**config.mk**
```make
export PLATFORM = ihp-sg13g2
export DESIGN_NAME = cp0_reg
export DESIGN_NICKNAME = d
export VERILOG_FILES = /design/src/rtl/cp0_reg.sv
export SDC_FILE = /design/constraint.sdc
export NUM_CORES = 1
export LEC_CHECK = 0
export ABC_AREA = 0
export BUFFER_PORTS_ARGS = -buffer_cell sg13g2_buf_2
export CORE_MARGIN = 22
export CORE_UTILIZATION = 48
export CTS_CLUSTER_DIAMETER = 80
export CTS_CLUSTER_SIZE = 5
export DETAILED_ROUTE_END_ITERATION = 10
export GPL_TIMING_DRIVEN = 1
export PLACE_DENSITY_LB_ADDON = 0.05
export SYNTH_ARGS = -nofsm -noshare
export SYNTH_HDL_FRONTEND = slang
export SYNTH_SLANG_ARGS = --single-unit
```
**constraint.sdc**
```tcl
create_clock -name clk -period 1.6 [get_ports clk]
set_input_delay 0.32 -clock clk [delete_from_list [all_inputs] [get_ports clk]]
set_output_delay 0.32 -clock clk [all_outputs]
set_load 0.005 [all_outputs]
```
**src/rtl/cp0_reg.sv**
```systemverilog
// Coprocessor-0 register file for the five-stage MIPS core.
// It receives the CP0 write from write-back and holds the Count/Compare timer.
// It samples the hardware interrupt lines into Cause, records precise
// exceptions and clears EXL on ERET.
// Reads are combinational, and a same-cycle write is bypassed onto rdata.
module cp0_reg #(
    parameter logic [31:0] PRID_VAL   = 32'h004C0102,
    parameter logic [31:0] CONFIG_VAL = 32'h00008000
) (
    input  logic        clk,
    input  logic        rst,
    input  logic        we,
    input  logic [4:0]  waddr,
    input  logic [31:0] wdata,
    input  logic [4:0]  raddr,
    input  logic [5:0]  int_i,
    input  logic [31:0] excepttype,
    input  logic [31:0] current_inst_addr,
    input  logic        is_in_delayslot,
    output logic [31:0] rdata,
    output logic [31:0] count_o,
    output logic [31:0] compare_o,
    output logic [31:0] status_o,
    output logic [31:0] cause_o,
    output logic [31:0] epc_o,
    output logic [31:0] config_o,
    output logic [31:0] prid_o,
    output logic        timer_int_o
);

    localparam logic [4:0] ADDR_COUNT   = 5'd9;
    localparam logic [4:0] ADDR_COMPARE = 5'd11;
    localparam logic [4:0] ADDR_STATUS  = 5'd12;
    localparam logic [4:0] ADDR_CAUSE   = 5'd13;
    localparam logic [4:0] ADDR_EPC     = 5'd14;
    localparam logic [4:0] ADDR_PRID    = 5'd15;
    localparam logic [4:0] ADDR_CONFIG  = 5'd16;

    localparam logic [31:0] STATUS_RST = 32'h10000000;

    // Cause bits software may write: IV, WP, IP[1:0]
    localparam logic [31:0] CAUSE_WMASK = 32'h00C00300;

    logic [31:0] count_q,   count_d;
    logic [31:0] compare_q, compare_d;
    logic [31:0] status_q,  status_d;
    logic [31:0] cause_q,   cause_d;
    logic [31:0] epc_q,     epc_d;
    logic        timer_q,   timer_d;

    logic        exc_valid;
    logic [4:0]  exc_code;

    // Decode the exception type into an ExcCode; unknown codes are ignored
    always_comb begin
        exc_valid = 1'b0;
        exc_code  = 5'h00;
        case (excepttype)
            32'h0000_0001: begin exc_valid = 1'b1; exc_code = 5'h00; end
            32'h0000_0008: begin exc_valid = 1'b1; exc_code = 5'h08; end
            32'h0000_000a: begin exc_valid = 1'b1; exc_code = 5'h0a; end
            32'h0000_000c: begin exc_valid = 1'b1; exc_code = 5'h0c; end
            32'h0000_000d: begin exc_valid = 1'b1; exc_code = 5'h0d; end
            default:       begin exc_valid = 1'b0; exc_code = 5'h00; end
        endcase
    end

    // Next state: free-running count and interrupt sampling, then the software write,
    // then exception/ERET layered on top so they win for EPC/EXL/BD/ExcCode
    always_comb begin
        count_d   = count_q + 32'd1;
        compare_d = compare_q;
        status_d  = status_q;
        cause_d   = cause_q;
        epc_d     = epc_q;
        timer_d   = timer_q;

        cause_d[15:10] = int_i;

        if ((compare_q != 32'd0) && (count_q == compare_q)) begin
            timer_d = 1'b1;
        end

        if (we) begin
            case (waddr)
                ADDR_COUNT:   count_d = wdata;
                ADDR_COMPARE: begin
                    compare_d = wdata;
                    timer_d   = 1'b0;
                end
                ADDR_STATUS:  status_d = wdata;
                ADDR_CAUSE:   cause_d = (cause_d & ~CAUSE_WMASK) | (wdata & CAUSE_WMASK);
                ADDR_EPC:     epc_d = wdata;
                default:      ;
            endcase
        end

        if (exc_valid) begin
            // Nested exceptions keep the original return address and BD
            if (!status_q[1]) begin
                epc_d       = is_in_delayslot ? (current_inst_addr - 32'd4) : current_inst_addr;
                cause_d[31] = is_in_delayslot;
            end
            status_d[1]   = 1'b1;
            cause_d[6:2]  = exc_code;
        end else if (excepttype == 32'h0000_000e) begin
            status_d[1] = 1'b0;
        end
    end

    // Register update with synchronous reset overriding writes and exceptions
    always_ff @(posedge clk) begin
        if (rst) begin
            count_q   <= 32'd0;
            compare_q <= 32'd0;
            status_q  <= STATUS_RST;
            cause_q   <= 32'd0;
            epc_q     <= 32'd0;
            timer_q   <= 1'b0;
        end else begin
            count_q   <= count_d;
            compare_q <= compare_d;
            status_q  <= status_d;
            cause_q   <= cause_d;
            epc_q     <= epc_d;
            timer_q   <= timer_d;
        end
    end

    // Combinational read with same-cycle write bypass; exceptions are not bypassed
    always_comb begin
        rdata = 32'd0;
        case (raddr)
            ADDR_COUNT:   rdata = count_q;
            ADDR_COMPARE: rdata = compare_q;
            ADDR_STATUS:  rdata = status_q;
            ADDR_CAUSE:   rdata = cause_q;
            ADDR_EPC:     rdata = epc_q;
            ADDR_PRID:    rdata = PRID_VAL;
            ADDR_CONFIG:  rdata = CONFIG_VAL;
            default:      rdata = 32'd0;
        endcase
        if (we && (waddr == raddr)) begin
            case (raddr)
                ADDR_COUNT, ADDR_COMPARE, ADDR_STATUS, ADDR_EPC: rdata = wdata;
                ADDR_CAUSE: rdata = (cause_q & ~CAUSE_WMASK) | (wdata & CAUSE_WMASK);
                default:    ;
            endcase
        end
    end

    assign count_o     = count_q;
    assign compare_o   = compare_q;
    assign status_o    = status_q;
    assign cause_o     = cause_q;
    assign epc_o       = epc_q;
    assign config_o    = CONFIG_VAL;
    assign prid_o      = PRID_VAL;
    assign timer_int_o = timer_q;

endmodule

```
==> out/qor.yml <==
run_status:
  status: "finished, violations left"
  violations: "max-fanout violations, negative setup slack"
clocking:
  cts_num_sinks: 144
  h-tree-depth: 5
  cts_root_buf: "buf_8"
  ctsHoldBuffers: 0
  cts_tree: "done"
  clk_path_buf_depth: 3
  cts_made_buffers: 49
  clkTransAtPathRegs_ns: 0.03
  clock_latency_ns: 0.38
critical_path:
  path_cells: "buf_16 > xor2_1 > nor4_2 > buf_2 > nand3_1 > nor2_2 > buf_8 > a221oi_1 > inv_1 > buf_2"
  crit_fanout: 8
  crit_path_end_kind: "output pin"
  cp_data_arrival_time_ns: 1.45
  worstSetupPathType: "in2out"
  crit_slowest_cell: "nor2_2"
  crit_path_max_incr_delay_ns: 0.17
  cp.required_ns: 1.28
  cp-start-kind: "input port"
  cp_common_cell: "buf_2"
timing:
  whs_ns: 0.0963
  drv_fanout: 1
  slew_violations: 0
  worstMarginPinSlew_ns: 0.365
  fin_ws_ns: -0.166
  fin_crit_ns: 1.77
  fmaxAchievable_ghz: 0.566
  fin_skew_ns: 0.00443
  slew-limit-headroom_pct: 85.4
  finalSetupViolations: 32
  final-hold-violation-count: 0
  rsz0062_at_grt: "yes"
  timing.setup.tns_ns: -4.11
  finalCritPeriodShare_pct: 110
final_layout:
  nets: 1917
  antenna_cells: 0
  syn_to_final_growth_pct: 35.7
  design_area_um2: 24200
  drive_gt1_share_pct: 24.2
synthesis:
  synth_top_area_share_pct: 39.6
  synth_cell_type_count: 37
  syn-cell-area_um2: 17800
  synth.most_common_cell: "nand2_1"
  yosys_warnings: 1
  syn_avg_cell_area_um2: 14.6
  synth_common_cells: "158 x nand2_1, 144 x dfrbpq_1, 136 x buf_1"
  synth_top_area_cell: "dfrbpq_1"
  synth_flop_cell: "dfrbpq_1"
  synth_area_leaders: "dfrbpq_1 40%, nand2_1 6.4%, a21oi_1 6.3%"
  ys_ff_latch: 144
  synthCells: 1224
  ys_seq_area_share_pct: 39.6
place:
  hpwl_um: 49400
  dp_slack_ns: -0.233
  dpl-instance-area_um2: 22100
  gp_congestion: 0.612
  io_buffer_count: 291
die:
  coreArea_um2: 36400
  io_pins: 373
  die_area_um2: 56000
  die_x_um: 237
  start_util_pct: 49.0
  rows: 50
  die_y_um: 237
  taps: 0
job:
  drv_cap: 0
routing:
  ant_nets: 0
  routedWlPerCell_um: 32.5
  avgViaCountPerCell: 5.79
  wirelength_um: 59000
  drt_iter0_drc: 760
  dr.pass1.iters: 4
  vias: 10500
  wl_metal3_um: 27800
  post-route-drc-count: 0
  metal2_length_um: 28500
  wl_metal4_um: 2750
grt:
  grt_pass1_vias: 10500
  grt_usage_pct: 13.5
  grt_max_degree: 17
  antenna_found_initial: 0
  grt_pass1_wl_um: 82800
  overflow: 0
pwr:
  power.density_nw_per_um2: 415
  power_mw: 10.0
  max-vdd-ir-drop_mv: 12.9
  leakage_nw: 902
hold_path:
  hold_class: "in2reg"
[critical path, delay by kind of cell]
kind / cells / cell delay, ns
xor+xnor: 1 / 0.11
buf+inv: 5 / 0.45
compound gates: 1 / 0.14
simple gates: 3 / 0.43
[kinds of logic after synthesis]
kind of cell | after synthesis | synth area share [%]
other cells | 2 | 0.0814
buf+inv | 239 | 11.5
mux | 43 | 4.39
flops | 144 | 39.6
xor+xnor | 87 | 7.08
compound gates | 267 | 15.8
simple gates | 442 | 21.7
[state kept, by name, indices dropped and copies added, names as in the netlist]
name,cells
timer_int_o,1
cause_o,15
epc_o,32
status_o,32
compare_o,32
count_o,32
[metrics by stage]
stage	util (%)	std cells
global placement	60.9	1742
detailed placement	60.9	1742
global route	66.5	1815
floorplan	-	1447
CTS	66.5	1814
finish	66.5	1815
[where the power goes]
group          total [mW]  internal [mW]  switching, mW
Clock                4.36           2.99           1.37
Combinational       0.720          0.291          0.429
Sequential           4.95           4.93         0.0273
Total                10.0           8.21           1.82
[cell type report]
class | instances | area (um2)
clock buffers | 49 | 1500
tie cells | 225 | 1630
multi-input cells | 839 | 8770
clock inverters | 16 | 87.1
repair buffers | 499 | 4900
fillers | 1937 | 12200
flip-flops and latches | 144 | 7050
inverters | 43 | 240
[metal layers]
layer	track usage, %	vias to the layer above	share of wire (%)
Metal4	0.579	3	4.7
Metal1	-	5246	-
Metal2	31.5	4875	48
Metal3	23.0	390	47
Metal5	0	-	0.025
[final timing paths]
path	to	slack (ns)	start	cells after the start
worst min register to register	timer_int_o	0.30	timer_int_o	2
worst max register to register	count_o[31]	0.13	count_o[0]	6
worst max-delay path	rdata[14]	-0.17	raddr[1]	10
worst min-delay path	cause_o[11]	0.1	int_i[1]	2
[timing repair]
action,in CTS,in global routing
setup buffers,7,1
resized for setup,49,2
pin swaps,28,8
endpoints found under the setup margin,32,32
[cell usage in the layout, fill, tap and decap left out, types with 11 or more instances in the layout]
cell | netlist | layout
nor3_1 | 55 | 53
buf_2 | 33 | 324
nand4_1 | 23 | 23
a22oi_1 | 49 | 49
nand2_1 | 158 | 156
xor2_1 | 53 | 53
inv_1 | 42 | 58
nor2_1 | 64 | 62
mux2_1 | 42 | 42
o21ai_1 | 36 | 36
nor2b_1 | 38 | 38
a21oi_1 | 124 | 121
tielo | 1 | 75
xnor2_1 | 34 | 34
buf_4 | 13 | 11
a221oi_1 | 48 | 48
tiehi | 1 | 150
nor4_1 | 30 | 29
nand3_1 | 28 | 28
buf_16 | 0 | 21
buf_1 | 136 | 133
buf_8 | 14 | 59
dfrbpq_1 | 144 | 144
Power figures use the tool's default switching activity.
